[config.mk]
export PLATFORM = asap7
export DESIGN_NAME = cmd_encoder_flat
export DESIGN_NICKNAME = d
export VERILOG_FILES = /design/src/rtl/cmd_pkg.sv /design/src/rtl/cmd_encoder_if.sv /design/src/rtl/cmd_request_fifo.sv /design/src/rtl/cmd_encoder.sv /design/src/flat_wrapper.sv
export SDC_FILE = /design/constraint.sdc
export NUM_CORES = 1
export LEC_CHECK = 0
export BUFFER_PORTS_ARGS = -buffer_cell BUFx2_ASAP7_75t_R
export CORE_UTILIZATION = 50
export CORNER = WC
export CTS_BUF_LIST = BUFx8_ASAP7_75t_R
export CTS_CLUSTER_SIZE = 40
export DETAILED_ROUTE_END_ITERATION = 16
export HOLD_SLACK_MARGIN = 2.0
export PLACE_DENSITY = 0.79
export SYNTH_ARGS = -nofsm -noshare
export SYNTH_HDL_FRONTEND = slang
export SYNTH_SLANG_ARGS = --single-unit
[constraint.sdc]
# times in ps, capacitances in fF
create_clock -name clk -period 780 [get_ports clk]
set_clock_uncertainty 10 [all_clocks]
set_input_delay 156 -clock clk [delete_from_list [all_inputs] [get_ports clk]]
set_output_delay 156 -clock clk [all_outputs]
set_load 1 [all_outputs]
[src/rtl/cmd_pkg.sv]
// Shared command-frame definitions for the host-bound encoder and the
// inbound command decoder, so both ends agree on one frame layout.
//   CMD_FRAME_LEN      : bytes per frame
//   BYTE_*             : position of each field inside a frame
//   ST_IDLE / ST_SEND  : serializer state encodings
//   cmd_req_t          : one queued request (id + payload)
//   cmd_checksum()     : frame checksum byte
package cmd_pkg;

  localparam int CMD_FRAME_LEN = 4;

  localparam logic [1:0] BYTE_ID_HI = 2'd0;
  localparam logic [1:0] BYTE_ID_LO = 2'd1;
  localparam logic [1:0] BYTE_DATA  = 2'd2;
  localparam logic [1:0] BYTE_CSUM  = 2'd3;

  localparam logic [0:0] ST_IDLE = 1'b0;
  localparam logic [0:0] ST_SEND = 1'b1;

  typedef struct packed {
    logic [15:0] id;
    logic [7:0]  data;
  } cmd_req_t;

  // XOR of every byte that precedes the checksum in the frame.
  function automatic logic [7:0] cmd_checksum(input logic [15:0] id, input logic [7:0] data);
    return id[15:8] ^ id[7:0] ^ data;
  endfunction

endpackage

[src/rtl/cmd_encoder_if.sv]
// Request / byte-stream bus of the command encoder.
//   req_id, req_data, req_valid : request from an internal block
//   req_ready                   : encoder can take a request
//   cmd_new_command             : byte 0 of a frame is on cmd_data
//   cmd_avail, cmd_data         : current frame byte and its valid flag
//   cmd_read                    : consumer takes the current byte
// master = request/consumer side, slave = the encoder.
interface cmd_encoder_if;

  logic [15:0] req_id;
  logic [7:0]  req_data;
  logic        req_valid;
  logic        req_ready;
  logic        cmd_new_command;
  logic        cmd_avail;
  logic [7:0]  cmd_data;
  logic        cmd_read;

  modport master (
    output req_id, req_data, req_valid, cmd_read,
    input  req_ready, cmd_new_command, cmd_avail, cmd_data
  );

  modport slave (
    input  req_id, req_data, req_valid, cmd_read,
    output req_ready, cmd_new_command, cmd_avail, cmd_data
  );

endinterface

[src/rtl/cmd_request_fifo.sv]
// Single-clock request FIFO.
//   clk, reset     : clock, synchronous active-high reset
//   push/push_data : write; taken when not full, or when full and a pop
//                    happens in the same cycle
//   pop/pop_data   : pop_data always shows the head entry; pop drops it
//   full, empty    : derived from the registered occupancy count
//   count          : occupancy, 0..DEPTH
module cmd_request_fifo #(
  parameter int DEPTH = 4,
  parameter int PTR_W = 2,
  parameter int WIDTH = 24
) (
  input  logic             clk,
  input  logic             reset,
  input  logic             push,
  input  logic [WIDTH-1:0] push_data,
  input  logic             pop,
  output logic [WIDTH-1:0] pop_data,
  output logic             full,
  output logic             empty,
  output logic [PTR_W:0]   count
);

  localparam logic [PTR_W:0] FULL_CNT = (PTR_W+1)'(DEPTH);

  logic [WIDTH-1:0] mem [DEPTH];
  logic [PTR_W-1:0] wr_ptr_reg;
  logic [PTR_W-1:0] rd_ptr_reg;
  logic [PTR_W:0]   count_reg;
  logic             push_ok;
  logic             pop_ok;

  assign full  = (count_reg == FULL_CNT);
  assign empty = (count_reg == '0);
  assign count = count_reg;

  assign pop_ok  = pop && !empty;
  // A pop in the same cycle frees the slot the push lands in.
  assign push_ok = push && (!full || pop_ok);

  // Head is read straight from the array; the consumer registers it.
  assign pop_data = mem[rd_ptr_reg];

  // Per-entry write enables; storage needs no reset.
  for (genvar gi = 0; gi < DEPTH; gi++) begin : g_entry
    always_ff @(posedge clk) begin
      if (push_ok && (wr_ptr_reg == PTR_W'(gi))) begin
        mem[gi] <= push_data;
      end
    end
  end

  always_ff @(posedge clk) begin
    if (reset) begin
      wr_ptr_reg <= '0;
      rd_ptr_reg <= '0;
      count_reg  <= '0;
    end else begin
      if (push_ok) begin
        wr_ptr_reg <= wr_ptr_reg + 1'b1;
      end
      if (pop_ok) begin
        rd_ptr_reg <= rd_ptr_reg + 1'b1;
      end
      case ({push_ok, pop_ok})
        2'b10:   count_reg <= count_reg + 1'b1;
        2'b01:   count_reg <= count_reg - 1'b1;
        default: count_reg <= count_reg;
      endcase
    end
  end

endmodule

[src/rtl/cmd_encoder.sv]
// Host-bound command/status frame encoder. Queues (id, data) requests and
// serializes each one as a 4-byte frame {id_hi, id_lo, data, checksum}
// that the FX2 side pulls byte by byte.
//   clk, reset  : clock, synchronous active-high reset
//   bus (slave) : request inputs and frame byte stream
//   overflow    : sticky, a request arrived while req_ready was low
//   frames_sent : fully consumed frames, wraps at 16 bits
module cmd_encoder
  import cmd_pkg::*;
#(
  parameter int DEPTH = 4,
  parameter int PTR_W = 2
) (
  input  logic              clk,
  input  logic              reset,
  cmd_encoder_if.slave      bus,
  output logic              overflow,
  output logic [15:0]       frames_sent
);

  localparam logic [PTR_W:0] FULL_CNT = (PTR_W+1)'(DEPTH);

  logic [0:0]     state_reg;
  logic [1:0]     byte_idx_reg;
  logic [31:0]    frame_reg;
  logic           overflow_reg;
  logic [15:0]    frames_sent_reg;

  logic           fifo_push;
  logic           fifo_pop;
  logic [23:0]    fifo_rd_data;
  logic           fifo_full;
  logic           fifo_empty;
  logic [PTR_W:0] fifo_count;
  cmd_req_t       head;
  logic           last_byte_read;
  logic [7:0]     frame_bytes [CMD_FRAME_LEN];

  assign head = cmd_req_t'(fifo_rd_data);

  // Ready depends only on the registered count, never on cmd_read.
  assign bus.req_ready = (fifo_count != FULL_CNT);

  assign last_byte_read = (state_reg == ST_SEND) && bus.cmd_read && (byte_idx_reg == BYTE_CSUM);

  // Pop whenever the frame register is free or about to be freed, so the
  // next frame follows the checksum byte with no idle cycle.
  assign fifo_pop  = !fifo_empty && ((state_reg == ST_IDLE) || last_byte_read);
  assign fifo_push = bus.req_valid && (!fifo_full || fifo_pop);

  cmd_request_fifo #(
    .DEPTH (DEPTH),
    .PTR_W (PTR_W),
    .WIDTH (24)
  ) u_fifo (
    .clk       (clk),
    .reset     (reset),
    .push      (fifo_push),
    .push_data ({bus.req_id, bus.req_data}),
    .pop       (fifo_pop),
    .pop_data  (fifo_rd_data),
    .full      (fifo_full),
    .empty     (fifo_empty),
    .count     (fifo_count)
  );

  // Byte 0 sits in the top bits of the frame register.
  for (genvar gi = 0; gi < CMD_FRAME_LEN; gi++) begin : g_byte
    assign frame_bytes[gi] = frame_reg[31-8*gi -: 8];
  end

  always_ff @(posedge clk) begin
    if (reset) begin
      state_reg       <= ST_IDLE;
      byte_idx_reg    <= BYTE_ID_HI;
      frame_reg       <= '0;
      overflow_reg    <= 1'b0;
      frames_sent_reg <= '0;
    end else begin
      if (bus.req_valid && !bus.req_ready) begin
        overflow_reg <= 1'b1;
      end

      case (state_reg)
        ST_IDLE: begin
          if (!fifo_empty) begin
            frame_reg    <= {head.id, head.data, cmd_checksum(head.id, head.data)};
            byte_idx_reg <= BYTE_ID_HI;
            state_reg    <= ST_SEND;
          end
        end
        default: begin
          if (bus.cmd_read) begin
            if (byte_idx_reg == BYTE_CSUM) begin
              frames_sent_reg <= frames_sent_reg + 16'd1;
              byte_idx_reg    <= BYTE_ID_HI;
              if (!fifo_empty) begin
                frame_reg <= {head.id, head.data, cmd_checksum(head.id, head.data)};
              end else begin
                state_reg <= ST_IDLE;
              end
            end else begin
              byte_idx_reg <= byte_idx_reg + 2'd1;
            end
          end
        end
      endcase
    end
  end

  assign bus.cmd_avail       = (state_reg == ST_SEND);
  assign bus.cmd_new_command = (state_reg == ST_SEND) && (byte_idx_reg == BYTE_ID_HI);
  assign bus.cmd_data        = (state_reg == ST_SEND) ? frame_bytes[byte_idx_reg] : 8'h00;
  assign overflow            = overflow_reg;
  assign frames_sent         = frames_sent_reg;

endmodule
[src/flat_wrapper.sv]
// flat-port wrapper written by rule: the top's interface ports become plain ports
module cmd_encoder_flat import cmd_pkg::*;
#(
  parameter int DEPTH = 4,
  parameter int PTR_W = 2
)
  (clk, reset, overflow, frames_sent, bus_req_id, bus_req_data, bus_req_valid, bus_cmd_read, bus_req_ready, bus_cmd_new_command, bus_cmd_avail, bus_cmd_data);
  cmd_encoder_if bus_i ();
  input  logic clk;
  input  logic reset;
  output logic overflow;
  output logic [15:0] frames_sent;
  input wire logic [$bits(bus_i.req_id)-1:0] bus_req_id;
  input wire logic [$bits(bus_i.req_data)-1:0] bus_req_data;
  input wire logic [$bits(bus_i.req_valid)-1:0] bus_req_valid;
  input wire logic [$bits(bus_i.cmd_read)-1:0] bus_cmd_read;
  output wire logic [$bits(bus_i.req_ready)-1:0] bus_req_ready;
  output wire logic [$bits(bus_i.cmd_new_command)-1:0] bus_cmd_new_command;
  output wire logic [$bits(bus_i.cmd_avail)-1:0] bus_cmd_avail;
  output wire logic [$bits(bus_i.cmd_data)-1:0] bus_cmd_data;
  assign bus_i.req_id = bus_req_id;
  assign bus_i.req_data = bus_req_data;
  assign bus_i.req_valid = bus_req_valid;
  assign bus_i.cmd_read = bus_cmd_read;
  assign bus_req_ready = bus_i.req_ready;
  assign bus_cmd_new_command = bus_i.cmd_new_command;
  assign bus_cmd_avail = bus_i.cmd_avail;
  assign bus_cmd_data = bus_i.cmd_data;
  cmd_encoder #(.DEPTH(DEPTH), .PTR_W(PTR_W)) u_core (.clk(clk), .reset(reset), .bus(bus_i), .overflow(overflow), .frames_sent(frames_sent));
endmodule
==> results by group, run 1 <==
Run status
  • Status: finished clean

Setup path
  • Arrival @ worst endpoint: 462 ps
  • Crit start category: register
  • Data required, critical path: 614 ps
  • Setup crit end kind: output port
  • CP Class: reg2out
  • Worst reg2reg setup slack: 170 ps
  • Crit-path max FO: 14

Timing
  • Normalized max-slew margin: 0.200
  • Final hold slack: 83.1 ps
  • Finish-stage setup viols: 0
  • Final Cycle Share: 0.805
  • Max-slew violations: 0
  • RSZ-0062 raised after global routing: false
  • Fin crit period: 628 ps
  • Max Freq: 1590 MHz
  • Worst Setup Slack, final: 152 ps
  • Worst Max-Slew Pin Slew: 256 ps
  • Endpoints failing hold: 0
  • Post-route setup TNS: 0 ps

Floorplan
  • Area of the die: 318 µm²
  • Core outline area: 247 µm²
  • Die Y: 17.8 µm
  • Io pins: 56
  • Die Wd: 17.8 µm
  • Row count: 58
  • Starting density of the core: 0.507

Logic synthesis
  • Asr flop ratio synth: 0
  • Mapped Nets: 935
  • Cells after Synth: 907
  • Synth warn: 1
  • Ys flop type: DFFHQNx1
  • Post-synth top area cell: DFFHQNx1
  • Syn Area/Cell: 0.138 µm²
  • Post-Syn Area: 125 µm²
  • Post-synth top area share: 0.366
  • Dominant cells by area after synthesis: DFFHQNx1 (37%), AO211x2 (12%), OA211x2 (6.0%)
  • Seq cells post-synth: 157
  • Netlist cell types: 32
  • Sequential cell area fraction in the yosys report: 0.366

Finish
  • Layout Cells excl Fill: 1027
  • Final nets: 926
  • Max reg flops: 96
  • Layout cell share with drive strength beyond 1: 0.394
  • Register Area: 45.8 µm²
  • Multi-input gate area: 69.2 µm²
  • Filler cells: 1233
  • Area Overhead vs Synth: 4.29%
  • Ant. Diodes: 0

Place
  • DP Worst Slack: 183 ps
  • GPL Wtd Cong: 0.540
  • HPWL after DPL: 1510 µm
  • IO buf count: 55
  • Post-Place Cells: 995

Power
  • Net Sw Power: 0.000193 W
  • Peak VDD IR: 1640 µV
  • Seq pwr share: 0.479
  • Part of the power in the clock network: 0.212
  • Net Sw Frac: 0.302
  • Combinational Power Share: 0.309
  • Leakage: 1480 nW
  • Int Power: 0.000444 W
  • Cell area power density: 4900 nW/µm²

Clock network
  • CTS Buf Count: 17
  • Setup bufs post-CTS: 0
  • # resized after CTS: 0
  • Worst-path clk slew: 26 ps
  • Clock buffer depth: 2
  • CTS Hold Buffers Added: 0
  • CTS root buf: BUFx8
  • Clock tree from TritonCTS: built
  • Clock Latency Late Sink: 93 ps
  • Clock sinks: 157
  • H-tree depth: 4

Routing
  • Wire length per cell: 2.10 µm
  • Drt total wl: 2160 µm
  • M4 WL: 167 µm
  • DR vias: 7807
  • # DRC: 0
  • DR top layer: M5
  • 1st-iter DRT viols: 207
  • Routed wl M3: 1000 µm
  • Via-to-Cell Ratio: 7.60
  • DRT M2 WL: 944 µm
  • Pre-antenna DRT Iters: 4
  • Post-route ant nets: 0

Global route
  • First-pass GRT wire length: 3460 µm
  • Largest net degree at the start of global routing: 59
  • Total track usage: 0.0818
  • Total gr overflow: 0
  • Vias in the first global route: 6918

Flow run
  • Number of max-cap violations: 0

Hold path
  • Hold Path Class: reg2reg
## kinds of logic after synthesis
kind of cell | Yosys count | share of synthesized area
xor gates and xnor gates | 9 | 0.0117
and+or+nand+nor | 282 | 0.203
DFF | 157 | 0.366
buffers and inverters | 155 | 0.0816
AOI/OAI and AO/OA | 304 | 0.338
## worst max-delay path, cell delays in order (launching register included)
cell,delay [ps]
DFFHQNx1,134
INVx1,83
OA211x2,86
OA21x2,38
BUFx2,30
## power groups by stage
stage	clock network (W)	registers, W	logic [W]
after floorplan	0	0.000308	0.000184
after global placement	0	0.000312	0.000194
after detailed placement	0	0.000313	0.000197
after CTS	0.000136	0.000306	0.000198
after global routing	0.000141	0.000309	0.000207
final	0.000135	0.000306	0.000197
## routing by layer
metal | global-route usage | up-vias
M4 | 0.0214 | 37
M7 | 0 | -
M3 | 0.154 | 336
M5 | 0.0189 | 0
M2 | 0.206 | 4281
M1 | - | 3153
M6 | 0 | 0
## cells in the mapped netlist (all sizes together) (19+ instances only)
library cell / instances
NOR2: 76
AND2: 61
NAND2: 60
OA21: 47
AO211: 65
BUF: 96
AO21: 75
DFFHQN: 157
INV: 59
AND3: 19
AOI211: 32
OA211: 64
OR3: 37
## per-stage QoR
step | cell area (µm²) | power [W] | utilization
after floorplan | 125 | 0.000492 | -
after global placement | 126 | 0.000506 | 0.512
after detailed placement | 126 | 0.000509 | 0.512
after CTS | 131 | 0.000640 | 0.529
after global routing | 131 | 0.000658 | 0.529
final | 131 | 0.000639 | 0.529
## layout make-up
| type | instances | area share |
|---|---|---|
| clock inverter | 14 | 0.00749 |
| clock buffer | 18 | 0.0241 |
| inverter | 59 | 0.0207 |
| timing repair buffer | 68 | 0.0408 |
| multi-input combinational | 595 | 0.530 |
| sequential | 157 | 0.351 |
| tap | 116 | 0.0259 |
## path summary, 6_finish.rpt
path | cells past startpoint | from | end
min reg2reg | 1 | u_core.frames_sent[10]$_SDFFE_PP0P_ | u_core.frames_sent[10]$_SDFFE_PP0P_
max reg2reg | 6 | u_core.byte_idx_reg[1]$_SDFFE_PP0P_ | u_core.u_fifo.mem[0][2]$_DFFE_PP_
max | 4 | u_core.byte_idx_reg[1]$_SDFFE_PP0P_ | bus_cmd_data[4]
min | 1 | u_core.frames_sent[10]$_SDFFE_PP0P_ | u_core.frames_sent[10]$_SDFFE_PP0P_
## cells in the final DEF (no fill, tap or decap), drive strengths merged
master,count
BUF,86
OA31,1
AO221,2
AND5,16
OR5,3
AND3,19
NOR2,76
AO21,75
AND4,1
OA211,64
XOR2,2
OA21,47
OR2,4
AO211,65
AND2,61
INV,73
AO31,1
AOI211,32
DFFHQN,157
NAND2,60
OR3,37
OAI21,10
OR4,5
AOI21,7
XNOR2,7
Power figures use the tool's default switching activity.
==> run 2: changes to the inputs <==
- PLACE_DENSITY: 0.79 -> 0.81
- clock period: 780 -> 570 ps (I/O delays scaled with it)
==> results by group, run 2 (synthesized netlist as in run 1, its figures left out) <==
Timing
  • Max Freq: 1800 MHz
  • RSZ-0062 raised after global routing: false
  • Post-route setup TNS: 0 ps (unchanged)
  • Final Cycle Share: 0.976
  • Finish-stage setup viols: 0 (unchanged)
  • Final hold slack: 39.4 ps (-43.7 ps)
  • Worst Max-Slew Pin Slew: 173 ps (-83.4 ps)
  • Endpoints failing hold: 0 (unchanged)
  • Normalized max-slew margin: 0.460 (+0.261)
  • Fin crit period: 556 ps
  • Max-slew violations: 0 (unchanged)

Global route
  • Vias in the first global route: 6992 (+1.1%)
  • Largest net degree at the start of global routing: 43 (-27%)
  • First-pass GRT wire length: 3440 µm (-0.66%)
  • Total gr overflow: 0 (unchanged)
  • Total track usage: 0.0823 (+0.000530)

Routing
  • Post-route ant nets: 0 (unchanged)
  • # DRC: 0 (unchanged)
  • Via-to-Cell Ratio: 7.37 (-3.0%)
  • DR vias: 7667 (-1.8%)
  • Wire length per cell: 2.07 µm (-1.5%)
  • Drt total wl: 2150 µm (-0.28%)
  • Pre-antenna DRT Iters: 4 (unchanged)
  • M4 WL: 184 µm (+10%)
  • Routed wl M3: 1030 µm (+2.7%)
  • 1st-iter DRT viols: 197 (-4.8%)
  • DRT M2 WL: 902 µm (-4.4%)

Floorplan
  • Area of the die: 318 µm² (unchanged)
  • Die Wd: 17.8 µm (unchanged)
  • Die Y: 17.8 µm (unchanged)
  • Starting density of the core: 0.507 (unchanged)
  • Io pins: 56 (unchanged)
  • Core outline area: 247 µm² (unchanged)
  • Row count: 58 (unchanged)

Setup path
  • CP Class: reg2out
  • Arrival @ worst endpoint: 432 ps (-29 ps)
  • Setup crit end kind: output port
  • Data required, critical path: 446 ps (-168 ps)
  • Crit start category: register
  • Crit-path max FO: 33 (+19)
  • Worst R2R Path Depth: 6 (unchanged)

Finish
  • Commonest non-fill, non-tap cell in the layout: DFFHQNx1
  • Fin area: 133 µm² (+1.6%)
  • Ant. Diodes: 0 (unchanged)
  • Most frequent cells in the layout: DFFHQNx1 (154), NOR2x1 (76), AO21x1 (75)
  • Layout cell share with drive strength beyond 1: 0.407 (+0.0129)
  • Layout Cells excl Fill: 1040 (+1.3%)
  • Max reg flops: 96 (unchanged)
  • Final nets: 939 (+1.4%)
  • Area Overhead vs Synth: 5.92%

Power
  • Peak VDD IR: 2070 µV (+26%)
  • Cell area power density: 6700 nW/µm² (+37%)
  • Power, Total: 0.000888 W (+39%)
  • Leakage: 1520 nW (+2.5%)

Place
  • HPWL after DPL: 1530 µm (+1.6%)
  • GPL Wtd Cong: 0.555 (+2.7%)
  • Post-DP Area: 128 µm² (+0.90%)
  • Post-Place Cells: 1007 (+1.2%)
  • IO buf count: 55 (unchanged)

Clock network
  • Clock sinks: 157 (unchanged)
  • Clock Latency Late Sink: 93 ps (about the same)
  • Clock tree from TritonCTS: built
  • CTS root buf: BUFx8
  • H-tree depth: 4 (unchanged)
  • CTS Buf Count: 17 (unchanged)
  • Worst-path clk slew: 29 ps (+3 ps)
  • Clock buffer depth: 2 (unchanged)

Run status
  • Status: finished clean

Hold path
  • Hold path depth: 2 (+1)
  • Hold Path Class: in2reg

Flow run
  • Number of max-cap violations: 0 (unchanged)
## run 2: changes by cell type in the layout (fill, tap and decap cells not counted), sizes merged
cell,previous run,this run
BUF,86,99
CKINVDC,0,2
INV,73,71
## run 2: per-stage QoR
stage                     utilization  worst slack [ps]
after floorplan                     -               127
after global placement          0.516              78.1
after detailed placement        0.516              70.9
after CTS                       0.536              9.59
after global routing            0.537              2.17
final                           0.537              13.8
## run 2: report_power, final
part           internal, W  total, W  switching, W
clock network    0.0000950  0.000199      0.000104
logic             0.000152  0.000270      0.000117
registers         0.000366  0.000419     0.0000523
total             0.000613  0.000888      0.000273
## run 2: worst max-delay path: stages, from the launching register on
cell      delay (ps)
DFFHQNx2         108
BUFx5             79
NAND2x1           20
OA211x2           57
OA21x2            38
BUFx2             30
## run 2: worst paths after layout
check | startpoint | slack [ps] | end
setup / recovery | u_core.byte_idx_reg[0]$_SDFFE_PP0P_ | 14 | bus_cmd_data[1]
hold / removal | reset | 39 | u_core.frames_sent[13]$_SDFFE_PP0P_
hold reg to reg | u_core.frames_sent[10]$_SDFFE_PP0P_ | 80 | u_core.frames_sent[10]$_SDFFE_PP0P_
setup reg to reg | u_core.byte_idx_reg[0]$_SDFFE_PP0P_ | 73 | u_core.u_fifo.mem[0][7]$_DFFE_PP_
## run 2: timing repair
| action | 4_1_cts | 5_1_grt |
|---|---|---|
| resized for setup | 2 | 1 |
| hold buffers | 0 | 0 |
| gates cloned | 0 | 0 |
| setup buffers | 0 | 1 |
| endpoints found under the setup margin | 8 | 5 |
## run 2: per-layer routing
layer / share of wire / track usage
M7: 0 / 0
M6: 0 / 0
M5: 0.017 / 0.0174
M4: 0.086 / 0.0233
M3: 0.48 / 0.161
M2: 0.42 / 0.200
## run 2: final cells by class
type | instances | area, µm²
Clock inverter | 14 | 1.78
Timing Repair Buffer | 81 | 6.56
Multi-Input combinational cell | 595 | 69.2
Inverter | 59 | 2.70
Sequential cell | 157 | 45.8
Clock buffer | 18 | 3.15
Tap cell | 116 | 3.38
Fill cell | 1166 | 114
==> run 3: changes to the inputs <==
- SYNTH_HIERARCHICAL: unset -> 1
- SYNTH_MINIMUM_KEEP_SIZE: unset -> 0
==> results by group, run 3 <==
Routing
  • # DRC: 0 (unchanged)
  • Wire length per cell: 1.85 µm (-11%)
  • Drt total wl: 1980 µm (-8.2%)
  • 1st-iter DRT viols: 144 (-27%)
  • DRT M2 WL: 836 µm (-7.3%)
  • Post-route ant nets: 0 (unchanged)
  • DR vias: 7499 (-2.2%)
  • M4 WL: 144 µm (-22%)
  • DR top layer: M5
  • Routed wl M3: 962 µm (-6.3%)
  • Via-to-Cell Ratio: 7.01 (-4.8%)
  • Pre-antenna DRT Iters: 4 (unchanged)

Clock network
  • Clock sinks: 157 (unchanged)
  • CTS root buf: BUFx8
  • Clock tree from TritonCTS: built
  • H-tree depth: 4 (unchanged)
  • CTS Hold Buffers Added: 0 (unchanged)
  • Setup bufs post-CTS: 0 (unchanged)
  • CTS Buf Count: 17 (unchanged)
  • Worst-path clk slew: 26 ps (-3 ps)
  • Clock buffer depth: 2 (unchanged)
  • Clock Latency Late Sink: 92 ps (about the same)

Finish
  • Commonest non-fill, non-tap cell in the layout: DFFHQNx1
  • Fin area: 123 µm² (-7.6%)
  • Layout cell share with drive strength beyond 1: 0.341 (-0.0663)
  • Ant. Diodes: 0 (unchanged)
  • Area Overhead vs Synth: 5.29%
  • Final nets: 972 (+3.5%)
  • Most frequent cells in the layout: DFFHQNx1 (156), INVx1 (128), NAND2x1 (91)
  • Max reg flops: 96 (unchanged)

Hold path
  • Hold Path Class: in2reg

Run status
  • Status: finished clean

Logic synthesis
  • Synth warn: 34 (+33)
  • Mapped Nets: 964 (+3.1%)
  • Dominant cells by area after synthesis: DFFHQNx1 (39%), NAND2x1 (6.8%), OA211x2 (6.6%)
  • Netlist cell types: 38 (+19%)
  • Most common cell in the netlist: DFFHQNx1
  • Ys flop type: DFFHQNx1
  • Cells after Synth: 936 (+3.2%)
  • Post-synth top area cell: DFFHQNx1
  • Post-synth top cells: DFFHQNx1 (157), INVx1 (129), NAND2x1 (91)
  • Seq cells post-synth: 157 (unchanged)
  • Sequential cell area fraction in the yosys report: 0.393 (+0.0276)
  • Asr flop ratio synth: 0 (unchanged)
  • Post-synth top area share: 0.393 (+0.0276)
  • Syn Area/Cell: 0.124 µm² (-9.9%)
  • Post-Syn Area: 116 µm² (-7.0%)

Power
  • Peak VDD IR: 2210 µV (+6.5%)
  • Leakage: 1480 nW (-2.5%)
  • Cell area power density: 6580 nW/µm² (-1.8%)

Timing
  • Endpoints failing hold: 0 (unchanged)
  • Final Cycle Share: 0.970 (-0.00547)
  • Max Freq: 1810 MHz (+0.56%)
  • Normalized max-slew margin: 0.267 (-0.193)
  • Finish-stage setup viols: 0 (unchanged)
  • RSZ-0062 raised after global routing: false
  • Post-route setup TNS: 0 ps (unchanged)
  • Worst Max-Slew Pin Slew: 235 ps (+61.8 ps)
  • Fin crit period: 553 ps (-3.12 ps)
  • Max-slew violations: 0 (unchanged)

Setup path
  • Setup crit end kind: output port
  • Arrival @ worst endpoint: 429 ps (-3 ps)
  • Data required, critical path: 446 ps (about the same)
  • Crit-path max FO: 12 (-64%)
  • CP Class: reg2out
  • Crit start category: register

Flow run
  • Number of max-cap violations: 0 (unchanged)

Floorplan
  • Starting density of the core: 0.505 (-0.00141)
  • Die Wd: 17.3 µm (-3.2%)
  • Row count: 56 (-3.4%)
  • Io pins: 56 (unchanged)
  • Core outline area: 230 µm² (-6.8%)
  • Area of the die: 298 µm² (-6.2%)
  • Die Y: 17.3 µm (-3.2%)

Global route
  • Total gr overflow: 0 (unchanged)
  • First-pass GRT wire length: 3190 µm (-7.2%)
  • Vias in the first global route: 6706 (-4.1%)
  • Largest net degree at the start of global routing: 54 (+26%)
  • Total track usage: 0.0805 (-0.00182)

Place
  • GPL Wtd Cong: 0.537 (-3.2%)
  • IO buf count: 55 (unchanged)
  • Post-DP Area: 118 µm² (-7.7%)
  • HPWL after DPL: 1330 µm (-13%)
-- run 3: cell types whose count changed after synthesis, moves of 23 or more --
cell      before  now
INVx1         55  129
AO211x2       65    1
AND2x2        61    7
NAND2x1       60   91
OA21x2        47   74
AOI211x1      32    8
BUFx2         73   49
AND3x1        17   40
-- run 3: per-layer routing --
metal | track usage | vias to the layer above
M6 | 0 | 0
M7 | 0 | -
M5 | 0.0172 | 0
M1 | - | 3093
M3 | 0.158 | 362
M4 | 0.0195 | 38
M2 | 0.198 | 4006
-- run 3: worst max-delay path, stage by stage (launching register included) --
cell and delay [ps]:
DFFHQNx1 109, INVx2 22, BUFx2 60, NAND2x1 21, OA211x2 53, OA21x2 39, BUFx2 31
-- run 3: path summary, 6_finish.rpt --
check | slack (ps) | start | cells past startpoint | to
setup / recovery | 17 | u_core/byte_idx_reg[0]$_SDFFE_PP0P_ | 6 | bus_cmd_data[7]
hold / removal | 51 | bus_req_data[7] | 2 | u_core/u_fifo/mem[3][7]$_DFFE_PP_
setup reg to reg | 49 | u_core/bus.cmd_avail$_SDFF_PP0_ | 8 | u_core/u_fifo/rd_ptr_reg[1]$_SDFFE_PP0P_
hold reg to reg | 82 | u_core/frames_sent[12]$_SDFFE_PP0P_ | 1 | u_core/frames_sent[12]$_SDFFE_PP0P_
-- run 3: final cells by class --
type	instances	area, µm²
clock inverter	15	1.82
fill	1147	108
sequential	157	45.8
clock buffer	17	2.97
timing repair buffer	81	6.17
inverter	132	5.83
tap	112	3.27
multi-input combinational	555	56.6
-- run 3: stage by stage --
step	power, W	utilization	hold WS (ps)	std cells	worst slack [ps]
detailed placement	0.000620	0.511	83.1	1037	8.44
floorplan	0.000609	-	76.9	936	0.494
global route	0.000829	0.532	48.1	1069	0.112
global placement	0.000616	0.511	81.4	1037	12.8
CTS	0.000807	0.532	49.4	1069	15.0
finish	0.000806	0.532	50.9	1069	17.0
-- run 3: what timing repair did --
action | CTS | global route
gates resized for setup | 1 | 0
setup endpoints to repair | 8 | 0
hold endpoints to repair | 0 | 0
-- run 3: kinds of logic (layout without fill, tap and decap cells) --
group / after synthesis / count (layout) / synth area share
AO/OA/AOI/OAI: 269 / 269 / 0.249
AND/OR/NAND/NOR: 265 / 265 / 0.209
buffers and inverters: 224 / 245 / 0.120
flip-flops: 157 / 157 / 0.393
XOR/XNOR: 21 / 21 / 0.0289
-- run 3: report_power, final --
part	switching (W)	internal [W]
registers	0.0000401	0.000356
logic	0.0000902	0.000125
clock network	0.000103	0.0000906
total	0.000234	0.000571
